Note: the PDK is modified. The flow below ran on IHP SG13G2 with a modified .lib file, in which the cells' delays, pin capacitances and power were randomly rescaled. The results are therefore not those of the original IHP SG13G2. The other PDK files (.lef, .gds, wire RC) are unchanged.

==> src/rtl/alien_sprite_pipeline.sv <==
// Two-stage alien sprite renderer: per-slot range test against a frame-stable
// shadow table, then fixed-priority select and ROM address generation.
module alien_sprite_pipeline #(
    parameter int N_OBJ  = 4,
    parameter int HALF   = 32,
    parameter int R_W    = 6,
    parameter int ADDR_W = 16,
    localparam int ID_W  = (N_OBJ > 1) ? $clog2(N_OBJ) : 1
) (
    input  logic                  clk,
    input  logic                  rst_n,
    input  logic [9:0]            h_cnt,
    input  logic [9:0]            v_cnt,
    input  logic                  pix_valid,
    input  logic                  frame_start,
    input  logic [N_OBJ-1:0]      obj_en,
    input  logic [N_OBJ*10-1:0]   obj_x,
    input  logic [N_OBJ*10-1:0]   obj_y,
    input  logic [N_OBJ*R_W-1:0]  obj_r,
    input  logic [N_OBJ*2-1:0]    obj_deriv_left,
    input  logic [N_OBJ*2-1:0]    obj_deriv_right,
    output logic                  out_valid,
    output logic                  hit,
    output logic [ID_W-1:0]       obj_id,
    output logic [1:0]            deriv_select,
    output logic [ADDR_W-1:0]     pixel_addr
);

    localparam int HSW = R_W + 1;

    logic [N_OBJ-1:0]     sh_en;
    logic [N_OBJ*10-1:0]  sh_x;
    logic [N_OBJ*10-1:0]  sh_y;
    logic [N_OBJ*R_W-1:0] sh_r;
    logic [N_OBJ*2-1:0]   sh_dl;
    logic [N_OBJ*2-1:0]   sh_dr;

    // The pipeline reads only the shadow copy, so a pixel launched in the
    // frame_start cycle still sees the old table.
    always_ff @(posedge clk or negedge rst_n) begin
        if (!rst_n) begin
            sh_en <= '0;
            sh_x  <= '0;
            sh_y  <= '0;
            sh_r  <= '0;
            sh_dl <= '0;
            sh_dr <= '0;
        end else if (frame_start) begin
            sh_en <= obj_en;
            sh_x  <= obj_x;
            sh_y  <= obj_y;
            sh_r  <= obj_r;
            sh_dl <= obj_deriv_left;
            sh_dr <= obj_deriv_right;
        end
    end

    logic [N_OBJ-1:0] n1_in;
    logic [11:0]      n1_c  [N_OBJ];
    logic [11:0]      n1_dy [N_OBJ];
    logic [HSW-1:0]   n1_hs [N_OBJ];
    logic [1:0]       n1_d  [N_OBJ];

    for (genvar i = 0; i < N_OBJ; i++) begin : g_slot
        logic signed [HSW-1:0] hs_n;
        logic signed [11:0]    hs_w;
        logic signed [11:0]    dx;
        logic signed [11:0]    dy;

        assign hs_n = HSW'(HALF) - HSW'(sh_r[i*R_W +: R_W]);
        assign hs_w = 12'(hs_n);
        assign dx   = $signed({2'b00, h_cnt}) - $signed({2'b00, sh_x[i*10 +: 10]});
        assign dy   = $signed({2'b00, v_cnt}) - ($signed({2'b00, sh_y[i*10 +: 10]}) - hs_w);

        assign n1_in[i] = sh_en[i] && (hs_w > 12'sd0)
                          && (dx >= -hs_w) && (dx < hs_w)
                          && (dy >= 12'sd0) && (dy < (hs_w <<< 1));
        // Left half is mirrored so the centre column is not drawn twice.
        assign n1_c[i]  = dx[11] ? 12'(-dx - 12'sd1) : 12'(dx);
        assign n1_dy[i] = 12'(dy);
        assign n1_hs[i] = hs_n;
        assign n1_d[i]  = dx[11] ? sh_dl[i*2 +: 2] : sh_dr[i*2 +: 2];
    end

    logic             s1_valid;
    logic [N_OBJ-1:0] s1_in;
    logic [11:0]      s1_c  [N_OBJ];
    logic [11:0]      s1_dy [N_OBJ];
    logic [HSW-1:0]   s1_hs [N_OBJ];
    logic [1:0]       s1_d  [N_OBJ];

    always_ff @(posedge clk or negedge rst_n) begin
        if (!rst_n) begin
            s1_valid <= 1'b0;
            s1_in    <= '0;
            for (int i = 0; i < N_OBJ; i++) begin
                s1_c[i]  <= '0;
                s1_dy[i] <= '0;
                s1_hs[i] <= '0;
                s1_d[i]  <= '0;
            end
        end else begin
            s1_valid <= pix_valid;
            s1_in    <= n1_in;
            for (int i = 0; i < N_OBJ; i++) begin
                s1_c[i]  <= n1_c[i];
                s1_dy[i] <= n1_dy[i];
                s1_hs[i] <= n1_hs[i];
                s1_d[i]  <= n1_d[i];
            end
        end
    end

    logic              w_found;
    logic [ID_W-1:0]   w_id;
    logic [11:0]       w_c;
    logic [11:0]       w_dy;
    logic [HSW-1:0]    w_hs;
    logic [1:0]        w_d;
    logic [ADDR_W-1:0] w_addr;

    // Scanning downward lets the lowest-index in-range slot win.
    always_comb begin
        w_found = 1'b0;
        w_id    = '0;
        w_c     = '0;
        w_dy    = '0;
        w_hs    = '0;
        w_d     = '0;
        for (int i = N_OBJ - 1; i >= 0; i--) begin
            if (s1_in[i]) begin
                w_found = 1'b1;
                w_id    = ID_W'(i);
                w_c     = s1_c[i];
                w_dy    = s1_dy[i];
                w_hs    = s1_hs[i];
                w_d     = s1_d[i];
            end
        end
        w_addr = ADDR_W'(w_dy) * ADDR_W'(w_hs) + ADDR_W'(w_c);
    end

    always_ff @(posedge clk or negedge rst_n) begin
        if (!rst_n) begin
            out_valid    <= 1'b0;
            hit          <= 1'b0;
            obj_id       <= '0;
            deriv_select <= '0;
            pixel_addr   <= '0;
        end else begin
            out_valid    <= s1_valid;
            hit          <= w_found;
            obj_id       <= w_id;
            deriv_select <= w_d;
            pixel_addr   <= w_addr;
        end
    end

endmodule

==> config.mk <==
export PLATFORM = ihp-sg13g2
export DESIGN_NAME = alien_sprite_pipeline
export DESIGN_NICKNAME = d
export VERILOG_FILES = /design/src/rtl/alien_sprite_pipeline.sv
export SDC_FILE = /design/constraint.sdc
export NUM_CORES = 1
export LEC_CHECK = 0
export ABC_CLOCK_PERIOD_IN_PS = 12300
export BUFFER_PORTS_ARGS = -buffer_cell sg13g2_buf_4
export CORE_UTILIZATION = 25
export DETAILED_ROUTE_END_ITERATION = 10
export HOLD_SLACK_MARGIN = 0.15
export LIB_FILES = /design/modified/sg13g2_stdcell_typ_1p20V_25C.lib
export SLEW_MARGIN = 20
export SYNTH_ARGS = -nofsm -noshare
export SYNTH_HDL_FRONTEND = slang
export SYNTH_SLANG_ARGS = --single-unit
==> constraint.sdc <==
create_clock -name clk -period 12.3 [get_ports clk]
set_input_delay 2.46 -clock clk [delete_from_list [all_inputs] [get_ports clk]]
set_output_delay 2.46 -clock clk [all_outputs]
set_load 0.005 [all_outputs]
==> ihp-sg13g2_excerpts/config.mk <==
# From ihp-sg13g2/config.mk (excerpt)
# The design's config.mk overrides what is set with ?=.
export DONT_USE_CELLS += \
sg13g2_lgcp_1 \
sg13g2_sighold \
sg13g2_slgcp_1 \
sg13g2_dfrbp_2
export MIN_ROUTING_LAYER    ?= Metal2
export MAX_ROUTING_LAYER    ?= Metal5
==> ihp-sg13g2_excerpts/tech.lef <==
# From ihp-sg13g2/lef/sg13g2_tech.lef (excerpt)
LAYER Metal1
  TYPE ROUTING ;
  DIRECTION HORIZONTAL ;
  PITCH 0.42 ;
  WIDTH 0.16 ;
END Metal1
LAYER Metal2
  TYPE ROUTING ;
  DIRECTION VERTICAL ;
  PITCH 0.48 ;
  WIDTH 0.20 ;
END Metal2
LAYER Metal3
  TYPE ROUTING ;
  DIRECTION HORIZONTAL ;
  PITCH 0.42 ;
  WIDTH 0.20 ;
END Metal3
LAYER Metal4
  TYPE ROUTING ;
  DIRECTION VERTICAL ;
  PITCH 0.48 ;
  WIDTH 0.20 ;
END Metal4
LAYER Metal5
  TYPE ROUTING ;
  DIRECTION HORIZONTAL ;
  PITCH 0.42 ;
  WIDTH 0.20 ;
END Metal5
# From ihp-sg13g2/lef/sg13g2_stdcell.lef (excerpt)
SITE CoreSite
  CLASS CORE ;
  SIZE 0.48 BY 3.78 ;
END CoreSite
==> ihp-sg13g2_excerpts/setRC.tcl <==
# From ihp-sg13g2/setRC.tcl (excerpt)
# kohm/um and pF/um, for estimates until the routed wires are extracted.
set_layer_rc -layer Metal2 -resistance 2.53519E-03 -capacitance 1.69121E-04
set_layer_rc -layer Metal3 -resistance 1.54329E-03 -capacitance 1.82832E-04
set_layer_rc -layer Metal4 -resistance 6.31424E-04 -capacitance 1.66454E-04
set_layer_rc -layer Metal5 -resistance 6.84051E-04 -capacitance 8.57431E-05
set_wire_rc -signal -resistance 2.07259E-03 -capacitance 1.73072E-04
set_wire_rc -clock -resistance 2.48603E-03 -capacitance 1.44812E-04
==> ihp-sg13g2_excerpts/modified/cells.lib <==
/* modified .lib: these are not the original PDK's values */
/* An excerpt, not the whole library; the values are the modified ones that the flow read. Cells:
   for some kinds of gate, the type with the most instances after synthesis of run 1. It also covers
   part of the worst setup path after layout of run 1. Delay tables are given for some arcs of that
   path, cut to the rows and columns near its slews and loads. Where several tables fit an arc's
   edges, the slowest sets its delay; tables that set no delay on this path are left out. Further
   tables are examples, with their first few index points only. Everything else is left out. */
/* /design/modified/sg13g2_stdcell_typ_1p20V_25C.lib (modified) */
library (sg13g2_stdcell_typ_1p20V_25C) {
  delay_model : table_lookup;
  capacitive_load_unit (1,pf);
  leakage_power_unit : "1pW";
  time_unit : "1ns";
  voltage_unit : "1V";
  input_threshold_pct_fall : 50;
  input_threshold_pct_rise : 50;
  nom_voltage : 1.2;
  output_threshold_pct_fall : 50;
  output_threshold_pct_rise : 50;
  slew_lower_threshold_pct_fall : 20;
  slew_lower_threshold_pct_rise : 20;
  slew_upper_threshold_pct_fall : 80;
  slew_upper_threshold_pct_rise : 80;
  power_lut_template (POWER_7x7ds1) {
    variable_1 : input_transition_time;
    variable_2 : total_output_net_capacitance;
  }
  lu_table_template (TIMING_DELAY_7x7ds1) {
    variable_1 : input_net_transition;
    variable_2 : total_output_net_capacitance;
  }
  power_lut_template (passive_POWER_7x1ds1) {
    variable_1 : input_transition_time;
  }
  cell (sg13g2_a21oi_1) {
    area : 9.072;
    cell_leakage_power : 64.1071;
    pin (Y) {
      direction : "output";
      function : "!((A1*A2)+B1)";
    }
    pin (A1) {
      direction : "input";
      capacitance : 0.00328517;
      rise_capacitance : 0.00325465;
      fall_capacitance : 0.00331569;
    }
    pin (A2) {
      direction : "input";
      capacitance : 0.00332394;
      rise_capacitance : 0.00337444;
      fall_capacitance : 0.00327344;
    }
    pin (B1) {
      direction : "input";
      capacitance : 0.00313734;
      rise_capacitance : 0.00321419;
      fall_capacitance : 0.00306049;
    }
  }
  cell (sg13g2_a221oi_1) {
    area : 14.5152;
    pin (Y) {
      direction : "output";
      function : "!((A1*A2)+(B1*B2)+C1)";
      timing () {
        related_pin : "B2";
        timing_sense : negative_unate;
        timing_type : combinational;
        when : "(A1 * !A2 * B1 * !C1)";
        cell_rise (TIMING_DELAY_7x7ds1) {
          index_1 ("0.0186, 0.0966, 0.174, 0.3294");
          index_2 ("0.001, 0.0234");
          values ( \
            "0.119143, 0.340659", \
            "0.151256, 0.374725", \
            "0.174813, 0.404419", \
            "0.210965, 0.461748" \
          );
        }
      }
    }
    pin (A1) {
      direction : "input";
      capacitance : 0.00323354;
      rise_capacitance : 0.00320596;
      fall_capacitance : 0.00326112;
    }
    pin (A2) {
      direction : "input";
      capacitance : 0.00327269;
      rise_capacitance : 0.00332533;
      fall_capacitance : 0.00322007;
    }
    pin (B1) {
      direction : "input";
      capacitance : 0.00318774;
      rise_capacitance : 0.00317867;
      fall_capacitance : 0.00319681;
    }
    pin (B2) {
      direction : "input";
      capacitance : 0.00329244;
      rise_capacitance : 0.00336292;
      fall_capacitance : 0.00322197;
    }
    pin (C1) {
      direction : "input";
      capacitance : 0.00311293;
      rise_capacitance : 0.00319737;
      fall_capacitance : 0.00302849;
    }
  }
  cell (sg13g2_and2_1) {
    area : 9.072;
    cell_leakage_power : 85.3182;
    pin (X) {
      direction : "output";
      function : "(A*B)";
    }
    pin (A) {
      direction : "input";
      capacitance : 0.00340703;
      rise_capacitance : 0.00340946;
      fall_capacitance : 0.00340459;
    }
    pin (B) {
      direction : "input";
      capacitance : 0.0033984;
      rise_capacitance : 0.00346993;
      fall_capacitance : 0.00332687;
    }
  }
  cell (sg13g2_and3_1) {
    area : 12.7008;
    pin (X) {
      direction : "output";
      function : "(A*B*C)";
      timing () {
        related_pin : "A";
        timing_sense : positive_unate;
        timing_type : combinational;
        cell_rise (TIMING_DELAY_7x7ds1) {
          index_1 ("0.3294, 0.6408");
          index_2 ("0.001, 0.0234, 0.039");
          values ( \
            "0.240913, 0.348871, 0.408752", \
            "0.30515, 0.423195, 0.483224" \
          );
        }
      }
    }
    pin (A) {
      direction : "input";
      capacitance : 0.00339786;
      rise_capacitance : 0.00338832;
      fall_capacitance : 0.00340739;
    }
    pin (B) {
      direction : "input";
      capacitance : 0.00336931;
      rise_capacitance : 0.00342575;
      fall_capacitance : 0.00331287;
    }
    pin (C) {
      direction : "input";
      capacitance : 0.00338012;
      rise_capacitance : 0.00345266;
      fall_capacitance : 0.00330759;
    }
  }
  cell (sg13g2_buf_1) {
    area : 7.2576;
    cell_leakage_power : 55.1585;
    pin (X) {
      direction : "output";
      function : "A";
      timing () {
        related_pin : "A";
        timing_sense : positive_unate;
        timing_type : combinational;
        cell_rise (TIMING_DELAY_7x7ds1) {
          index_1 ("0.0186, 0.0966");
          index_2 ("0.0234, 0.039, 0.0648");
          values ( \
            "0.136072, 0.187491, 0.272366", \
            "0.176089, 0.227592, 0.312334" \
          );
        }
      }
    }
    pin (A) {
      direction : "input";
      capacitance : 0.00323665;
      rise_capacitance : 0.0032786;
      fall_capacitance : 0.00319469;
    }
  }
  cell (sg13g2_dfrbpq_1) {
    area : 48.9888;
    cell_leakage_power : 342.046;
    pin (Q) {
      direction : "output";
      function : "IQ";
      timing () {
        related_pin : "CLK";
        timing_sense : non_unate;
        timing_type : rising_edge;
        cell_rise (TIMING_DELAY_7x7ds1) {
          index_1 ("0.0186, 0.0966");
          index_2 ("0.001, 0.0234");
          values ( \
            "0.201642, 0.285807", \
            "0.250109, 0.335016" \
          );
        }
      }
    }
    pin (CLK) {
      direction : "input";
      capacitance : 0.00290816;
      rise_capacitance : 0.00311782;
      fall_capacitance : 0.00266357;
      internal_power () {
        rise_power (passive_POWER_7x1ds1) {
          index_1 ("0.0186, 0.0966");
          values ( \
            "0.0130352, 0.0125794" \
          );
        }
      }
    }
    pin (D) {
      direction : "input";
      capacitance : 0.0014906;
      rise_capacitance : 0.00148001;
      fall_capacitance : 0.00150121;
    }
    pin (RESET_B) {
      direction : "input";
      capacitance : 0.00534099;
      rise_capacitance : 0.00535142;
      fall_capacitance : 0.0053323;
    }
    ff (IQ,IQN) {
      clear : "RESET_B'";
      clocked_on : "CLK";
      next_state : "D";
    }
  }
  cell (sg13g2_inv_1) {
    area : 5.4432;
    cell_leakage_power : 45.3623;
    pin (Y) {
      direction : "output";
      function : "!(A)";
      timing () {
        related_pin : "A";
        timing_sense : negative_unate;
        timing_type : combinational;
        cell_fall (TIMING_DELAY_7x7ds1) {
          index_1 ("0.174, 0.3294, 0.6408");
          index_2 ("0.039, 0.0648, 0.108");
          values ( \
            "0.176555, 0.233872, 0.322177", \
            "0.233962, 0.303525, 0.40295", \
            "0.319936, 0.411907, 0.535932" \
          );
        }
      }
    }
    pin (A) {
      direction : "input";
      capacitance : 0.00295347;
      rise_capacitance : 0.00300678;
      fall_capacitance : 0.00290018;
    }
  }
  cell (sg13g2_mux2_1) {
    area : 18.144;
    cell_leakage_power : 135.486;
    pin (X) {
      direction : "output";
      function : "(!S*A0)+(S*A1)";
      timing () {
        related_pin : "A0";
        timing_sense : positive_unate;
        timing_type : combinational;
        cell_rise (TIMING_DELAY_7x7ds1) {
          index_1 ("0.0186, 0.0966");
          index_2 ("0.001, 0.0234, 0.039");
          values ( \
            "0.103424, 0.195873, 0.253983", \
            "0.149915, 0.242799, 0.301036" \
          );
        }
      }
    }
    pin (A0) {
      direction : "input";
      capacitance : 0.00289177;
      rise_capacitance : 0.00293593;
      fall_capacitance : 0.0028476;
    }
    pin (A1) {
      direction : "input";
      capacitance : 0.00299999;
      rise_capacitance : 0.00304398;
      fall_capacitance : 0.00295601;
    }
    pin (S) {
      direction : "input";
      capacitance : 0.00525232;
      rise_capacitance : 0.00530045;
      fall_capacitance : 0.00520419;
    }
  }
  cell (sg13g2_nand2_1) {
    area : 7.2576;
    cell_leakage_power : 67.4338;
    pin (Y) {
      direction : "output";
      function : "!(A*B)";
    }
    pin (A) {
      direction : "input";
      capacitance : 0.00386715;
      rise_capacitance : 0.00392304;
      fall_capacitance : 0.00381125;
    }
    pin (B) {
      direction : "input";
      capacitance : 0.00399068;
      rise_capacitance : 0.00414868;
      fall_capacitance : 0.00383267;
    }
  }
  cell (sg13g2_nand2b_1) {
    area : 9.072;
    pin (Y) {
      direction : "output";
      function : "!(!A_N*B)";
      timing () {
        related_pin : "A_N";
        timing_sense : positive_unate;
        timing_type : combinational;
        cell_rise (TIMING_DELAY_7x7ds1) {
          index_1 ("0.0186, 0.0966, 0.174, 0.3294");
          index_2 ("0.0234, 0.039");
          values ( \
            "0.144602, 0.198133", \
            "0.186327, 0.240087", \
            "0.212941, 0.266617", \
            "0.252151, 0.305719" \
          );
        }
      }
    }
    pin (A_N) {
      direction : "input";
      capacitance : 0.00300452;
      rise_capacitance : 0.00304461;
      fall_capacitance : 0.00296443;
    }
    pin (B) {
      direction : "input";
      capacitance : 0.004054;
      rise_capacitance : 0.00421257;
      fall_capacitance : 0.00389543;
    }
  }
  cell (sg13g2_nor2_1) {
    area : 7.2576;
    cell_leakage_power : 51.4126;
    pin (Y) {
      direction : "output";
      function : "!(A+B)";
    }
    pin (A) {
      direction : "input";
      capacitance : 0.00352719;
      rise_capacitance : 0.00349413;
      fall_capacitance : 0.00356025;
    }
    pin (B) {
      direction : "input";
      capacitance : 0.00338611;
      rise_capacitance : 0.00347161;
      fall_capacitance : 0.00330059;
    }
  }
  cell (sg13g2_nor3_1) {
    area : 9.072;
    pin (Y) {
      direction : "output";
      function : "!(A+B+C)";
      timing () {
        related_pin : "C";
        timing_sense : negative_unate;
        timing_type : combinational;
        cell_fall (TIMING_DELAY_7x7ds1) {
          index_1 ("0.0186, 0.0966, 0.174");
          index_2 ("0.001, 0.0234");
          values ( \
            "0.0315006, 0.0967652", \
            "0.0625989, 0.157665", \
            "0.0789496, 0.202999" \
          );
        }
      }
    }
    pin (A) {
      direction : "input";
      capacitance : 0.00349274;
      rise_capacitance : 0.00344535;
      fall_capacitance : 0.00354011;
    }
    pin (B) {
      direction : "input";
      capacitance : 0.00350582;
      rise_capacitance : 0.00349467;
      fall_capacitance : 0.00351698;
    }
    pin (C) {
      direction : "input";
      capacitance : 0.00336256;
      rise_capacitance : 0.00345237;
      fall_capacitance : 0.00327275;
    }
  }
  cell (sg13g2_o21ai_1) {
    area : 9.072;
    cell_leakage_power : 69.652;
    pin (Y) {
      direction : "output";
      function : "!((A1+A2)*B1)";
      timing () {
        related_pin : "A2";
        timing_sense : negative_unate;
        timing_type : combinational;
        cell_fall (TIMING_DELAY_7x7ds1) {
          index_1 ("0.0186, 0.0966, 0.174, 0.3294, 0.6408");
          index_2 ("0.001, 0.0234, 0.039, 0.0648");
          values ( \
            "0.0581972, 0.197836, 0.292833, 0.450004", \
            "0.0925971, 0.249737, 0.34596, 0.503475", \
            "0.111402, 0.292525, 0.39331, 0.552832", \
            "0.133647, 0.361429, 0.474349, 0.644725", \
            "0.156739, 0.465358, 0.603979, 0.800066" \
          );
        }
      }
      internal_power () {
        related_pin : "B1";
        rise_power (POWER_7x7ds1) {
          index_1 ("0.0186, 0.0966, 0.174");
          index_2 ("0.001, 0.0234, 0.039");
          values ( \
            "0.00215767, 0.00281199, 0.00280227", \
            "0.00196227, 0.00251127, 0.00256092", \
            "0.00215119, 0.00232698, 0.0025007" \
          );
        }
      }
    }
    pin (A1) {
      direction : "input";
      capacitance : 0.00401214;
      rise_capacitance : 0.00412237;
      fall_capacitance : 0.00390191;
    }
    pin (A2) {
      direction : "input";
      capacitance : 0.00397531;
      rise_capacitance : 0.00419777;
      fall_capacitance : 0.00375286;
    }
    pin (B1) {
      direction : "input";
      capacitance : 0.00381946;
      rise_capacitance : 0.00392655;
      fall_capacitance : 0.00371237;
    }
  }
  cell (sg13g2_or2_1) {
    area : 9.072;
    cell_leakage_power : 81.5754;
    pin (X) {
      direction : "output";
      function : "(A+B)";
      timing () {
        related_pin : "A";
        timing_sense : positive_unate;
        timing_type : combinational;
        cell_rise (TIMING_DELAY_7x7ds1) {
          index_1 ("0.0186, 0.0966");
          index_2 ("0.001, 0.0234, 0.039");
          values ( \
            "0.0738404, 0.160267, 0.217164", \
            "0.122525, 0.209637, 0.266603" \
          );
        }
      }
    }
    pin (A) {
      direction : "input";
      capacitance : 0.00301187;
      rise_capacitance : 0.00300035;
      fall_capacitance : 0.00302339;
    }
    pin (B) {
      direction : "input";
      capacitance : 0.00280249;
      rise_capacitance : 0.00286573;
      fall_capacitance : 0.00273923;
    }
  }
  cell (sg13g2_xnor2_1) {
    area : 14.5152;
    cell_leakage_power : 75.9591;
    pin (Y) {
      direction : "output";
      function : "!(A^B)";
      timing () {
        related_pin : "A";
        timing_sense : non_unate;
        timing_type : combinational;
        cell_rise (TIMING_DELAY_7x7ds1) {
          index_1 ("0.0186, 0.0966, 0.174");
          index_2 ("0.001, 0.0234");
          values ( \
            "0.0511323, 0.17523", \
            "0.0770215, 0.205468", \
            "0.0931044, 0.231585" \
          );
        }
      }
      internal_power () {
        related_pin : "B";
        rise_power (POWER_7x7ds1) {
          index_1 ("0.0186, 0.0966");
          index_2 ("0.001, 0.0234, 0.039");
          values ( \
            "0.010182, 0.0101396, 0.00990865", \
            "0.00975036, 0.00995215, 0.00990312" \
          );
        }
      }
    }
    pin (A) {
      direction : "input";
      capacitance : 0.00567801;
      rise_capacitance : 0.00571153;
      fall_capacitance : 0.00564449;
    }
    pin (B) {
      direction : "input";
      capacitance : 0.00513919;
      rise_capacitance : 0.00516071;
      fall_capacitance : 0.00511768;
    }
  }
}
Results with the modified .lib:
Use of the excerpt's cells after synthesis of run 1.
Cells by type: o21ai_1 (number 283, area 2567.4 µm²); xnor2_1 (number 276, area 4006.2 µm²); dfrbpq_1 (number 275, area 13471.9 µm²); nand2_1 (number 253, area 1836.2 µm²); nor2_1 (number 247, area 1792.6 µm²); a21oi_1 (number 181, area 1642.0 µm²); inv_1 (number 154, area 838.3 µm²); buf_1 (number 131, area 950.7 µm²); mux2_1 (number 112, area 2032.1 µm²); nand2b_1 (number 86, area 780.2 µm²); nor3_1 (number 58, area 526.2 µm²); a221oi_1 (number 51, area 740.3 µm²); or2_1 (number 36, area 326.6 µm²); and2_1 (number 35, area 317.5 µm²); and3_1 (number 17, area 215.9 µm²); types not in the excerpt (26) (number 548, area 6518.5 µm²); all cells (number 2743, area 38562.7 µm²).

Slew, load and delay along the final worst setup path of run 1. Loads are pin plus wire capacitance. Wire resistance can move a delay away from a plain table lookup.

Path kind: input -> register. Arrival at the input port: 2.4600 ns.

Arc by arc: buf_4 (pins A->X, transitions rise->rise, input wire delay 0.0005 ns, slew at the input 0.0010 ns, fanout 4, output load 0.0214 pF, cell delay 0.0920 ns, output arrival 2.5525 ns); buf_1 (pins A->X, transitions rise->rise, input wire delay 0.0002 ns, slew at the input 0.0432 ns, fanout 7, output load 0.0427 pF, cell delay 0.2120 ns, output arrival 2.7648 ns); inv_1 (pins A->Y, transitions rise->fall, input wire delay 0.0002 ns, slew at the input 0.2109 ns, fanout 8, output load 0.0476 pF, cell delay 0.2098 ns, output arrival 2.9748 ns); a221oi_1 (pins B2->Y, transitions fall->rise, input wire delay 0.0004 ns, slew at the input 0.1622 ns, fanout 2, output load 0.0137 pF, cell delay 0.3009 ns, output arrival 3.2760 ns); o21ai_1 (pins A2->Y, transitions rise->fall, input wire delay 0.0001 ns, slew at the input 0.2608 ns, fanout 2, output load 0.0100 pF, cell delay 0.2065 ns, output arrival 3.4827 ns); a21oi_1 (pins A2->Y, transitions fall->rise, input wire delay 0.0001 ns, slew at the input 0.1402 ns, fanout 3, output load 0.0152 pF, cell delay 0.2034 ns, output arrival 3.6862 ns); nor2_1 (pins B->Y, transitions rise->fall, input wire delay 0.0002 ns, slew at the input 0.1715 ns, fanout 1, output load 0.0037 pF, cell delay 0.0873 ns, output arrival 3.7736 ns); a221oi_1 (pins A2->Y, transitions fall->rise, input wire delay 0.0000 ns, slew at the input 0.1166 ns, fanout 5, output load 0.0290 pF, cell delay 0.4497 ns, output arrival 4.2234 ns); a21oi_1 (pins A2->Y, transitions rise->fall, input wire delay 0.0008 ns, slew at the input 0.4590 ns, fanout 1, output load 0.0066 pF, cell delay 0.1924 ns, output arrival 4.4166 ns); o21ai_1 (pins A1->Y, transitions fall->rise, input wire delay 0.0001 ns, slew at the input 0.1208 ns, fanout 4, output load 0.0198 pF, cell delay 0.3532 ns, output arrival 4.7698 ns); and3_1 (pins A->X, transitions rise->rise, input wire delay 0.0003 ns, slew at the input 0.3377 ns, fanout 5, output load 0.0243 pF, cell delay 0.3542 ns, output arrival 5.1243 ns); o21ai_1 (pins A2->Y, transitions rise->fall, input wire delay 0.0004 ns, slew at the input 0.1537 ns, fanout 6, output load 0.0395 pF, cell delay 0.3832 ns, output arrival 5.5079 ns); a21oi_1 (pins A1->Y, transitions fall->rise, input wire delay 0.0010 ns, slew at the input 0.3557 ns, fanout 1, output load 0.0066 pF, cell delay 0.1694 ns, output arrival 5.6783 ns); o21ai_1 (pins A2->Y, transitions rise->fall, input wire delay 0.0001 ns, slew at the input 0.1206 ns, fanout 3, output load 0.0139 pF, cell delay 0.1932 ns, output arrival 5.8716 ns); a221oi_1 (pins B1->Y, transitions fall->rise, input wire delay 0.0001 ns, slew at the input 0.1712 ns, fanout 1, output load 0.0046 pF, cell delay 0.1940 ns, output arrival 6.0658 ns); nand2b_1 (pins A_N->Y, transitions rise->rise, input wire delay 0.0000 ns, slew at the input 0.1485 ns, fanout 5, output load 0.0256 pF, cell delay 0.2114 ns, output arrival 6.2772 ns); nand2b_1 (pins A_N->Y, transitions rise->rise, input wire delay 0.0005 ns, slew at the input 0.1541 ns, fanout 4, output load 0.0237 pF, cell delay 0.2069 ns, output arrival 6.4846 ns); nor3_1 (pins C->Y, transitions rise->fall, input wire delay 0.0002 ns, slew at the input 0.1541 ns, fanout 1, output load 0.0047 pF, cell delay 0.0940 ns, output arrival 6.5788 ns); o21ai_1 (pins A2->Y, transitions fall->rise, input wire delay 0.0000 ns, slew at the input 0.0630 ns, fanout 2, output load 0.0130 pF, cell delay 0.2390 ns, output arrival 6.8178 ns); and4_1 (pins A->X, transitions rise->rise, input wire delay 0.0002 ns, slew at the input 0.2369 ns, fanout 1, output load 0.0020 pF, cell delay 0.2527 ns, output arrival 7.0707 ns).

Arrival time: 7.0707 ns. Data required time: 12.5163 ns. Setup slack: 5.4456 ns.

Results with the modified .lib:
==> key figures, run 1 <==
Outcome
  • Status: complete, no violations

Layout
  • Leading cell type in the layout, fill and taps excluded: o21ai_1
  • Most frequent cells in the layout: 283 x o21ai_1, 276 x xnor2_1, 275 x dfrbpq_1
  • # diodes: 0
  • Share of cells above drive strength 1: 8.62%
  • # nets final: 3,034
  • Area Overhead vs Synth: 9.46%
  • Final Cell Area: 0.0422 mm^2

Power and ir drop
  • Internal Power: 2.75 mW
  • Sw Ratio: 22.0%
  • Clk pwr share: 30.2%
  • Logic pwr share: 20.6%
  • Reg power frac: 49.2%
  • Leak: 3600 nW
  • P per Cell Area: 83.5 mW/mm^2
  • Psw: 0.776 mW
  • Worst vdd ir: 5.33 mV

Synthesis
  • Ranking of synthesized cells by area: dfrbpq_1 35%, xnor2_1 10%, o21ai_1 6.7%, mux2_1 5.3%, nand2_1 4.8%
  • YS warnings: 1
  • Post-synth top area share: 34.9%
  • Yosys reg bits: 275
  • Sequential area share after synthesis: 34.9%
  • Synthesized Nets: 2,891
  • Synthesized area per cell: 14.1 um^2
  • Synthesized area: 0.0386 mm^2
  • Netlist cell types: 41
  • Cell taking the most area after synthesis: dfrbpq_1
  • Mapped Cells: 2,743

Setup path
  • Crit end category: flip-flop
  • Crit path launch type: input port
  • CP Launch Point: v_cnt[0]
  • R2r endpoint: pixel_addr[15]
  • Worst EP arrival: 7.07 ns
  • CP endpoint: s1_in[1]
  • Worst r2r src: s1_in[2]
  • Crit path max fanout: 8
  • Critical Setup Path Class: input port to flip-flop
  • Flop2flop setup slack: 6.71 ns
  • Cells on worst reg2reg path: 23
  • Worst EP required: 12.52 ns

Timing
  • Slew Limit Fails: 0
  • Layout Skew: 0.0113 ns
  • Unrepaired setup endpoints after global routing: false
  • Worst slew pin tran: 0.633 ns
  • Final hold viol count: 0
  • Period Utilization, post-route: 55.7%
  • Max-fanout violation count: 0
  • Slew margin rel.: 74.8%
  • Setup_tns: 0 ns
  • Max Clock Freq: 146 MHz
  • Setup Viol. Count Final: 0
  • Fin crit period: 6.85 ns

Clock tree
  • Clock transition at the registers of the reported paths: 0.03 ns
  • Num CTS Buffers: 44
  • Clock tree buffer depth: 3
  • Hold buffers post-CTS: 0
  • Worst-skew pair later-pin latency: 0.38 ns
  • CTS resizes: 0
  • Post-CTS setup buffer count: 0
  • # H-tree levels: 3
  • CTS root buf: buf_16
  • CTS tree: done
  • Sink Count: 275

Placement
  • Placement Cell Area: 0.0400 mm^2
  • Post-DP HPWL: 74.4 mm
  • Count of input and output buffers: 169
  • Placer congestion estimate: 0.500

Detailed routing
  • Via-per-instance ratio: 6.46
  • 1st-pass router iterations: 5
  • Drt total wl: 89.9 mm
  • Via Count: 18,700
  • WL/cell: 31.1 um
  • Iteration-0 DRC Markers: 1,102
  • DRC viols: 0
  • Post-DRT Antenna Nets: 0

Floorplan
  • Core ar.: 0.153 mm^2
  • Starting Density: 25.3%
  • Die H: 428 um
  • FP Rows: 103
  • Die Width: 428 um
  • Ports: 170
  • Tap cell count: 0
  • Die area: 0.183 mm^2

Global route
  • Number of global-route vias before repair: 18,200
  • Largest net degree at the start of global routing: 9
  • Global-route wire length before repair: 133 mm
  • GRT Overall Usage: 6.28%
  • Initial antenna violation count: 0
  • Aggregate global routing overflow: 0

Min path
  • Worst min path class: flip-flop to flip-flop

Run
  • Max Cap Violations: 0
-- state kept, by name (all words and copies together) (netlist names) --
register and flops:
s1_dy 48, sh_dr 8, s1_d 8, s1_c 40, sh_y 40, s1_in 4, sh_r 24, sh_x 40
s1_valid 1, deriv_select 2, hit 1, pixel_addr 16, out_valid 1, obj_id 2, sh_en 4, sh_dl 8
s1_hs 28
-- cell usage after synthesis, drive strengths merged --
cell type / number
or4: 3
nor4: 19
buf: 232
dfrbpq: 275
a22oi: 64
nor2b: 52
mux2: 113
and2: 35
and4: 15
o21ai: 283
and3: 17
nand2: 257
a21oi: 184
or2: 37
inv: 157
nand2b: 88
xnor2: 276
nand3b: 21
nand3: 63
nand4: 34
nor2: 254
nor3: 62
xor2: 85
a21o: 60
a221oi: 51
or3: 6
-- power by group through the flow --
| stage | Clock (mW) | Combinational [mW] | Sequential, mW |
|---|---|---|---|
| 5_1_grt | 1.11 | 0.789 | 1.75 |
| 2_1_floorplan | 0 | 0.592 | 1.72 |
| 4_1_cts | 1.07 | 0.720 | 1.74 |
| 3_5_place_dp | 0 | 0.717 | 1.75 |
| 6_report | 1.06 | 0.725 | 1.74 |
| 3_3_place_gp | 0 | 0.706 | 1.75 |
-- worst min-delay path by stage --
stage	start	to	slack, ns	cells past startpoint
finish	s1_valid	out_valid	0.25	0
global route	s1_valid	out_valid	0.27	0
CTS	s1_valid	out_valid	0.25	0
detailed placement	s1_valid	out_valid	0.24	0
global placement	s1_valid	out_valid	0.24	0
floorplan	s1_valid	out_valid	0.24	0
-- stage by stage --
stage	power (mW)	cells	setup slack [ns]	hold WS, ns	utilization (%)
2_1_floorplan	2.31	2743	6.07	0.239	-
3_3_place_gp	2.45	2840	5.30	0.242	26.2
3_5_place_dp	2.47	2840	5.21	0.240	26.2
4_1_cts	3.53	2890	5.64	0.254	27.6
5_1_grt	3.65	2890	5.12	0.269	27.6
6_report	3.53	2890	5.45	0.252	27.6
-- area by class of cell --
cell class / instances / area, um^2
inverters: 157 / 867
flip-flops and latches: 275 / 13500
fillers: 10400 / 110000
repair buffers: 329 / 3610
clock buffers: 50 / 2250
multi-input cells: 2079 / 22000
-- kinds of logic after synthesis --
family	count (synthesis)	synth area share, %
and+or+nand+nor	963	21.4
AOI/OAI and AO/OA	642	16.7
buffers and inverters	389	7.98
xor gates and xnor gates	361	13.6
DFF	275	34.9
muxes	113	5.32
-- worst max-delay path, stage by stage --
cell      delay [ns]
buf_4           0.09
buf_1           0.21
inv_1           0.21
a221oi_1        0.30
o21ai_1         0.21
a21oi_1         0.20
nor2_1          0.09
a221oi_1        0.45
a21oi_1         0.19
o21ai_1         0.35
and3_1          0.35
o21ai_1         0.38
a21oi_1         0.17
o21ai_1         0.19
a221oi_1        0.19
nand2b_1        0.21
nand2b_1        0.21
nor3_1          0.09
o21ai_1         0.24
and4_1          0.25
-- routing by layer --
layer | wire [um] | up-vias | track usage [%]
Metal2 | 45300 | 8437 | 14.9
Metal3 | 41400 | 502 | 10.5
Metal1 | - | 9720 | -
Metal4 | 3130 | 6 | 0.0844
Metal5 | 50 | - | 0
No activity file was read; power rests on OpenSTA's default activity.
==> run 2, diff against run 1 <==
--- a/config.mk
+++ b/config.mk
@@ -5,7 +5,8 @@
 export SDC_FILE = /design/constraint.sdc
 export NUM_CORES = 1
 export LEC_CHECK = 0
-export ABC_CLOCK_PERIOD_IN_PS = 12300
+export ABC_AREA = 1
+export ABC_CLOCK_PERIOD_IN_PS = 6500
 export BUFFER_PORTS_ARGS = -buffer_cell sg13g2_buf_4
 export CORE_UTILIZATION = 25
 export DETAILED_ROUTE_END_ITERATION = 10
==> constraint.sdc (replaced) <==
create_clock -name clk -period 6.5 [get_ports clk]
set_input_delay 1.3 -clock clk [delete_from_list [all_inputs] [get_ports clk]]
set_output_delay 1.3 -clock clk [all_outputs]
set_load 0.005 [all_outputs]
Results with the modified .lib:
==> run 2 against run 1 <==
  * Largest power group unchanged
  * Clock skew hardly changed
  * Synthesized area is 16% lower
  * Combinational power is 75% higher
  * Largest cell class unchanged
==> key figures, run 2 <==
Synthesis
  • Cell taking the most area after synthesis: dfrbpq_1 (unchanged)
  • Mapped Cells: 2,248 (was 2,743)
  • Post-synth top cells: 306 x nand2_1, 275 x dfrbpq_1, 268 x nor2_1 (was 283 x o21ai_1, 276 x xnor2_1, 275 x dfrbpq_1)
  • Dominant synthesized flop cell: dfrbpq_1 (unchanged)
  • Ranking of synthesized cells by area: dfrbpq_1 42%, xnor2_1 10%, xor2_1 7.8%, nand2_1 6.9%, nor2_1 6.0% (was dfrbpq_1 35%, xnor2_1 10%, o21ai_1 6.7%, mux2_1 5.3%, nand2_1 4.8%)
  • Sequential area share after synthesis: 41.6% (was 34.9%)
  • Synthesized Nets: 2,396 (was 2,891)
  • Yosys reg bits: 275 (unchanged)
  • YS warnings: 1 (unchanged)
  • Synthesized area per cell: 14.4 um^2 (was 14.1 um^2)
  • Synthesized area: 0.0324 mm^2 (was 0.0386 mm^2)
  • Post-synth top area share: 41.6% (was 34.9%)
  • Netlist cell types: 33 (was 41)
  • Most numerous cell in the Yosys netlist: nand2_1 (was o21ai_1)

Timing
  • Setup Viol. Count Final: 0 (unchanged)
  • Fin crit period: 4.52 ns
  • Slew margin rel.: 73.0% (was 74.8%)
  • Layout Skew: 0.0114 ns (was 0.0113 ns)
  • Max Clock Freq: 221 MHz
  • Final hold viol count: 0 (unchanged)
  • Setup_tns: 0 ns (unchanged)
  • Unrepaired setup endpoints after global routing: false (unchanged)
  • Period Utilization, post-route: 69.5%
  • Worst slew pin tran: 0.678 ns (was 0.633 ns)
  • Max-fanout violation count: 0 (unchanged)
  • Slew Limit Fails: 0 (unchanged)
  • Hold slack final: 0.254 ns (was 0.252 ns)

Global route
  • Initial antenna violation count: 0 (unchanged)
  • Global-route wire length before repair: 105 mm (was 133 mm)
  • GRT Overall Usage: 5.90% (was 6.28%)
  • Number of global-route vias before repair: 14,700 (was 18,200)
  • Largest net degree at the start of global routing: 9 (unchanged)
  • Aggregate global routing overflow: 0 (unchanged)

Layout
  • Most frequent cells in the layout: 306 x nand2_1, 275 x dfrbpq_1, 268 x nor2_1 (was 283 x o21ai_1, 276 x xnor2_1, 275 x dfrbpq_1)
  • Leading cell type in the layout, fill and taps excluded: nand2_1 (was o21ai_1)
  • Area Overhead vs Synth: 14.2% (was 9.46%)
  • Share of cells above drive strength 1: 11.3% (was 8.62%)
  • # diodes: 0 (unchanged)
  • Most flop-heavy register: s1_dy (unchanged)
  • # nets final: 2,634 (was 3,034)
  • Max reg flops: 48 (unchanged)
  • Final non-filler cell total: 2,490 (was 2,890)
  • Final Cell Area: 0.0370 mm^2 (was 0.0422 mm^2)

Setup path
  • Crit end category: flip-flop (unchanged)
  • Crit path launch type: input port (unchanged)
  • Crit-path max cell delay: 0.60 ns (was 0.45 ns)
  • Largest delay share family, worst path: compound AO/OA/AOI/OAI gates (unchanged)
  • Buf/Inv on CP: 4 (was 3)
  • Most common cell on crit path: a21oi_1 (was o21ai_1)
  • CP max-delay cell: o21ai_1 (was a221oi_1)
  • Critical Setup Path Class: input port to flip-flop (unchanged)
  • Worst EP required: 6.57 ns (was 12.52 ns)
  • Crit path max fanout: 8 (unchanged)
  • Critical path depth: 21 (was 20)
  • Worst EP arrival: 4.59 ns (was 7.07 ns)
  • Cells on worst reg2reg path: 30 (was 23)
  • Crit path cell chain: buf_4 -> xnor2_1 -> inv_1 -> nor2_1 -> a21oi_1 -> nor2b_1 -> a21oi_1 -> nor2b_1 -> a21oi_1 -> a21oi_1 -> inv_1 -> a21oi_1 -> o21ai_1 -> a21oi_1 -> nand2_1 -> o21ai_1 -> inv_1 -> nor2_1 -> a21oi_1 -> or3_1 -> nor4_1 (was buf_4 -> buf_1 -> inv_1 -> a221oi_1 -> o21ai_1 -> a21oi_1 -> nor2_1 -> a221oi_1 -> a21oi_1 -> o21ai_1 -> and3_1 -> o21ai_1 -> a21oi_1 -> o21ai_1 -> a221oi_1 -> nand2b_1 -> nand2b_1 -> nor3_1 -> o21ai_1 -> and4_1)

Placement
  • Placement Cell Area: 0.0347 mm^2 (was 0.0400 mm^2)
  • Count of input and output buffers: 169 (unchanged)
  • Cells after DPL: 2,440 (was 2,840)
  • Placer congestion estimate: 0.523 (was 0.500)
  • Post-DP HPWL: 59.9 mm (was 74.4 mm)

Min path
  • Worst min path class: flip-flop to flip-flop (unchanged)
  • Cell depth of the worst hold path: 0 (unchanged)

Clock tree
  • Sink Count: 275 (unchanged)
  • # H-tree levels: 3 (unchanged)
  • CTS root buf: buf_16 (unchanged)
  • CTS tree: done (unchanged)
  • CTS resizes: 0 (unchanged)
  • Clock transition at the registers of the reported paths: 0.03 ns (about the same)
  • Clock tree buffer depth: 3 (unchanged)
  • Post-CTS setup buffer count: 0 (unchanged)
  • Worst-skew pair later-pin latency: 0.38 ns (about the same)
  • Hold buffers post-CTS: 0 (unchanged)
  • Num CTS Buffers: 44 (unchanged)

Detailed routing
  • Via-per-instance ratio: 5.70 (was 6.46)
  • Post-DRT Antenna Nets: 0 (unchanged)
  • Drt total wl: 71.0 mm (was 89.9 mm)
  • DRC viols: 0 (unchanged)
  • WL/cell: 28.5 um (was 31.1 um)
  • Via Count: 14,200 (was 18,700)
  • 1st-pass router iterations: 5 (unchanged)
  • Iteration-0 DRC Markers: 566 (was 1,102)

Floorplan
  • Die area: 0.156 mm^2 (was 0.183 mm^2)
  • Die H: 395 um (was 428 um)
  • FP Rows: 94 (was 103)
  • Core ar.: 0.128 mm^2 (was 0.153 mm^2)
  • Ports: 170 (unchanged)
  • Starting Density: 25.4% (was 25.3%)
  • Tap cell count: 0 (unchanged)
  • Die Width: 395 um (was 428 um)

Power and ir drop
  • PnR Total Power: 6.59 mW (was 3.53 mW)
  • Clk pwr share: 30.4% (was 30.2%)
  • Sw Ratio: 21.5% (was 22.0%)
  • Reg power frac: 50.3% (was 49.2%)
  • Internal Power: 5.17 mW (was 2.75 mW)
  • Worst vdd ir: 4.97 mV (was 5.33 mV)
  • Leak: 2970 nW (was 3600 nW)
  • Logic pwr share: 19.3% (was 20.6%)
  • P per Cell Area: 178 mW/mm^2 (was 83.5 mW/mm^2)
  • Psw: 1.42 mW (was 0.776 mW)

Outcome
  • Status: complete, no violations (unchanged)

Run
  • Max Cap Violations: 0 (unchanged)
[run 2: changes by cell type in the layout (fill, tap and decap cells not counted), sizes merged, moves of 53 or more]
| cell | change |
|---|---|
| nand2 | +78 |
| mux2 | -69 |
| nor3 | -54 |
| o21ai | -127 |
| xnor2 | -53 |
| inv | +115 |
| xor2 | +88 |
[run 2: power by group through the flow]
stage | combinational (mW) | clock, mW | sequential, mW
after detailed placement | 1.26 | 0 | 3.34
after CTS | 1.27 | 2.02 | 3.32
after floorplan | 0.936 | 0 | 3.30
final | 1.27 | 2.00 | 3.31
after global placement | 1.25 | 0 | 3.34
after global routing | 1.39 | 2.08 | 3.34
[run 2: stage by stage]
stage / util, % / worst slack, ns
after floorplan: - / 2.40
after global placement: 27.2 / 1.52
after detailed placement: 27.2 / 1.52
after CTS: 29.0 / 1.95
after global routing: 29.0 / 1.45
final: 29.0 / 1.98
[run 2: final cells by class]
type	count	area (um^2)
timing repair buffer	281	3270
multi-input combinational	1612	16500
clock buffer	50	2250
fill	8603	90800
sequential	275	13500
inverter	272	1500
[run 2: worst paths after layout]
check	from	endpoint	slack (ns)
worst max-delay path	h_cnt[1]	s1_in[1]	1.98
worst min-delay path	s1_valid	out_valid	0.25
worst max register to register	s1_in[0]	pixel_addr[14]	2.02
worst min register to register	s1_valid	out_valid	0.25
max in group asynchronous	rst_n	sh_x[8]	3.67
min in group asynchronous	rst_n	pixel_addr[2]	1.52
[run 2: kinds of logic (layout without fill, tap and decap cells)]
family                 count (synthesis)  in the layout  share of synthesized area (%)
AO/OA/AOI/OAI                        390            390                           11.7
buffers and inverters                361            603                           7.47
AND/OR/NAND/NOR                      782            782                           19.1
XOR/XNOR                             396            396                           17.7
flip-flops                           275            275                           41.6
multiplexers                          44             44                           2.46
[run 2: layer usage]
layer / vias to the layer above / routed length [um] / track usage (%)
Metal1: 7740 / - / -
Metal5: - / 0 / 0
Metal4: 0 / 1370 / 0.00268
Metal3: 186 / 33300 / 10.1
Metal2: 6255 / 36300 / 13.8
==> run 3, diff against run 2 <==
--- a/config.mk
+++ b/config.mk
@@ -6,7 +6,7 @@
 export NUM_CORES = 1
 export LEC_CHECK = 0
 export ABC_AREA = 1
-export ABC_CLOCK_PERIOD_IN_PS = 6500
+export ABC_CLOCK_PERIOD_IN_PS = 3860
 export BUFFER_PORTS_ARGS = -buffer_cell sg13g2_buf_4
 export CORE_UTILIZATION = 25
 export DETAILED_ROUTE_END_ITERATION = 10
==> constraint.sdc (replaced) <==
create_clock -name clk -period 3.86 [get_ports clk]
set_input_delay 0.772 -clock clk [delete_from_list [all_inputs] [get_ports clk]]
set_output_delay 0.772 -clock clk [all_outputs]
set_load 0.005 [all_outputs]
Results with the modified .lib:
==> run 3 against run 2 <==
  * Global-route usage about the same
  * Sequential share of layout area decreased by 0.82 points
  * Routed wire length increased by 1.2%
  * Power increased by 68%
  * Largest power group unchanged
==> key figures, run 3 (synthesized netlist as in run 2, its figures left out) <==
Timing
  • Slew margin rel.: 80.8% (was 73.0%)
  • Setup Viol. Count Final: 0 (unchanged)
  • Max-fanout violation count: 0 (unchanged)
  • Max Clock Freq: 272 MHz
  • Period Utilization, post-route: 95.2%
  • Layout Skew: 0.0127 ns (was 0.0114 ns)
  • Final hold viol count: 0 (unchanged)
  • Fin crit period: 3.67 ns
  • Hold slack final: 0.251 ns (was 0.254 ns)
  • Setup_tns: 0 ns (unchanged)
  • Worst slew pin tran: 0.481 ns (was 0.678 ns)
  • Slew Limit Fails: 0 (unchanged)
  • Unrepaired setup endpoints after global routing: true (was false)

Placement
  • Placer congestion estimate: 0.525 (was 0.523)
  • Count of input and output buffers: 169 (unchanged)
  • Post-DP HPWL: 60.5 mm (was 59.9 mm)
  • Placement Cell Area: 0.0353 mm^2 (was 0.0347 mm^2)

Global route
  • Number of global-route vias before repair: 15,000 (was 14,700)
  • Aggregate global routing overflow: 0 (unchanged)
  • GRT Overall Usage: 5.94% (was 5.90%)
  • Global-route wire length before repair: 106 mm (was 105 mm)
  • Largest net degree at the start of global routing: 9 (unchanged)
  • Initial antenna violation count: 0 (unchanged)

Detailed routing
  • DRC viols: 0 (unchanged)
  • Via-per-instance ratio: 5.67 (was 5.70)
  • Iteration-0 DRC Markers: 711 (was 566)
  • WL/cell: 27.8 um (was 28.5 um)
  • 1st-pass router iterations: 5 (unchanged)
  • Via Count: 14,600 (was 14,200)
  • Drt total wl: 71.8 mm (was 71.0 mm)
  • Post-DRT Antenna Nets: 0 (unchanged)

Layout
  • Storage element area: 0.0135 mm^2 (about the same)
  • Final Cell Area: 0.0378 mm^2 (was 0.0370 mm^2)
  • Most frequent cells in the layout: 299 x nand2_1, 273 x dfrbpq_1, 267 x nor2_1 (was 306 x nand2_1, 275 x dfrbpq_1, 268 x nor2_1)
  • # nets final: 2,726 (was 2,634)
  • Share of cells above drive strength 1: 12.5% (was 11.3%)
  • Max reg flops: 48 (unchanged)
  • Area Overhead vs Synth: 16.8% (was 14.2%)
  • Final core occ: 29.6% (was 29.0%)
  • Multi-input gate area: 0.0166 mm^2 (was 0.0165 mm^2)
  • Most flop-heavy register: s1_dy (unchanged)
  • Fill count: 8,570 (was 8,603)
  • Leading cell type in the layout, fill and taps excluded: nand2_1 (unchanged)
  • # diodes: 0 (unchanged)

Setup path
  • Crit path launch type: flip-flop (was input port)
  • Buf/Inv on CP: 2 (was 4)
  • Largest delay share family, worst path: XOR/XNOR gates (was compound AO/OA/AOI/OAI gates)
  • Crit end category: flip-flop (unchanged)
  • Most common cell on crit path: nand2_2 (was a21oi_1)
  • Crit path max fanout: 6 (was 8)
  • Worst EP required: 4.07 ns (was 6.57 ns)
  • Worst EP arrival: 3.89 ns (was 4.59 ns)
  • Crit-path max cell delay: 0.27 ns (was 0.60 ns)
  • Critical Setup Path Class: flip-flop to flip-flop (was input port to flip-flop)
  • CP max-delay cell: dfrbpq_2 (was o21ai_1)

Power and ir drop
  • Reg power frac: 50.3% (about the same)
  • Sw Ratio: 21.3% (was 21.5%)
  • Leak: 2950 nW (was 2970 nW)
  • Clk pwr share: 30.2% (was 30.4%)
  • Logic pwr share: 19.5% (was 19.3%)
  • Psw: 2.36 mW (was 1.42 mW)
  • Worst vdd ir: 9.88 mV (was 4.97 mV)
  • P per Cell Area: 293 mW/mm^2 (was 178 mW/mm^2)
  • Internal Power: 8.73 mW (was 5.17 mW)

Floorplan
  • Die area: 0.156 mm^2 (unchanged)
  • Starting Density: 25.4% (unchanged)
  • Core ar.: 0.128 mm^2 (unchanged)
  • FP Rows: 94 (unchanged)
  • Die H: 395 um (unchanged)
  • Tap cell count: 0 (unchanged)
  • Die Width: 395 um (unchanged)
  • Ports: 170 (unchanged)

Clock tree
  • Sink Count: 275 (unchanged)
  • Clock tree buffer depth: 3 (unchanged)
  • Clock transition at the registers of the reported paths: 0.03 ns (about the same)
  • CTS root buf: buf_16 (unchanged)
  • Num CTS Buffers: 44 (unchanged)
  • Hold buffers post-CTS: 0 (unchanged)
  • Worst-skew pair later-pin latency: 0.38 ns (about the same)
  • # H-tree levels: 3 (unchanged)
  • CTS tree: done (unchanged)

Min path
  • Worst min path class: flip-flop to flip-flop (unchanged)

Run
  • Max Cap Violations: 0 (unchanged)

Outcome
  • Status: complete, no violations (unchanged)
run 3: changes by cell type in the layout (fill, tap and decap cells not counted), moves of 2 or more:
cell / before / now
buf_1: 112 / 179
buf_2: 0 / 17
nand2_1: 306 / 299
nand2_2: 29 / 36
buf_4: 169 / 173
buf_8: 1 / 5
and2_1: 23 / 20
and2_2: 0 / 3
a21oi_1: 164 / 162
a21oi_2: 15 / 17
dfrbpq_1: 275 / 273
dfrbpq_2: 0 / 2
run 3: layout make-up:
| type | count | area share (%) |
|---|---|---|
| timing repair buffer | 373 | 10.7 |
| inverter | 272 | 3.99 |
| sequential | 275 | 35.6 |
| multi-input combinational | 1612 | 43.7 |
| clock buffer | 50 | 5.93 |
run 3: worst paths after layout:
path                            slack (ns)      from             end  cells after the start
worst max-delay path                  0.19  s1_in[3]  pixel_addr[15]                     28
worst min-delay path                  0.25  s1_valid       out_valid                      0
worst max register to register        0.19  s1_in[3]  pixel_addr[15]                     28
worst min register to register        0.25  s1_valid       out_valid                      0
max in group asynchronous             1.98     rst_n         sh_y[4]                      5
min in group asynchronous             0.92     rst_n   pixel_addr[4]                      2
run 3: metal layers:
layer | routed length (um) | track usage, % | part of all wire [%] | vias to the layer above
Metal1 | - | - | - | 7936
Metal2 | 36700 | 13.8 | 51 | 6471
Metal3 | 33500 | 10.2 | 47 | 226
Metal4 | 1610 | 0.0161 | 2.2 | 2
Metal5 | 5 | 0 | 0.0070 | -
run 3: worst register-to-register path: cells and delay by family (launching register included):
kind,cells,stage delay (ns)
XOR/XNOR,10,1.37
AND/OR/NAND/NOR,12,1.04
AO/OA/AOI/OAI,4,0.56
flip-flops,1,0.27
buffers and inverters,2,0.26
run 3: power by group through the flow:
stage	Combinational (mW)	Sequential [mW]	Clock, mW
floorplan	1.58	5.55	0
global placement	2.11	5.62	0
detailed placement	2.13	5.62	0
CTS	2.15	5.58	3.37
global route	2.37	5.61	3.47
finish	2.16	5.58	3.35
run 3: through the flow:
stage / setup slack (ns) / total power, mW / instances
6_report: 0.187 / 11.1 / 2582
5_1_grt: -0.154 / 11.5 / 2582
3_5_place_dp: -0.204 / 7.76 / 2507
3_3_place_gp: -0.191 / 7.73 / 2507
2_1_floorplan: 0.284 / 7.13 / 2248
4_1_cts: 0.0970 / 11.1 / 2557
run 3: what timing repair did:
| action | in CTS | in global routing |
|---|---|---|
| resized for setup | 0 | 33 |
| setup buffers | 0 | 25 |
| setup endpoints to repair | 0 | 7 |
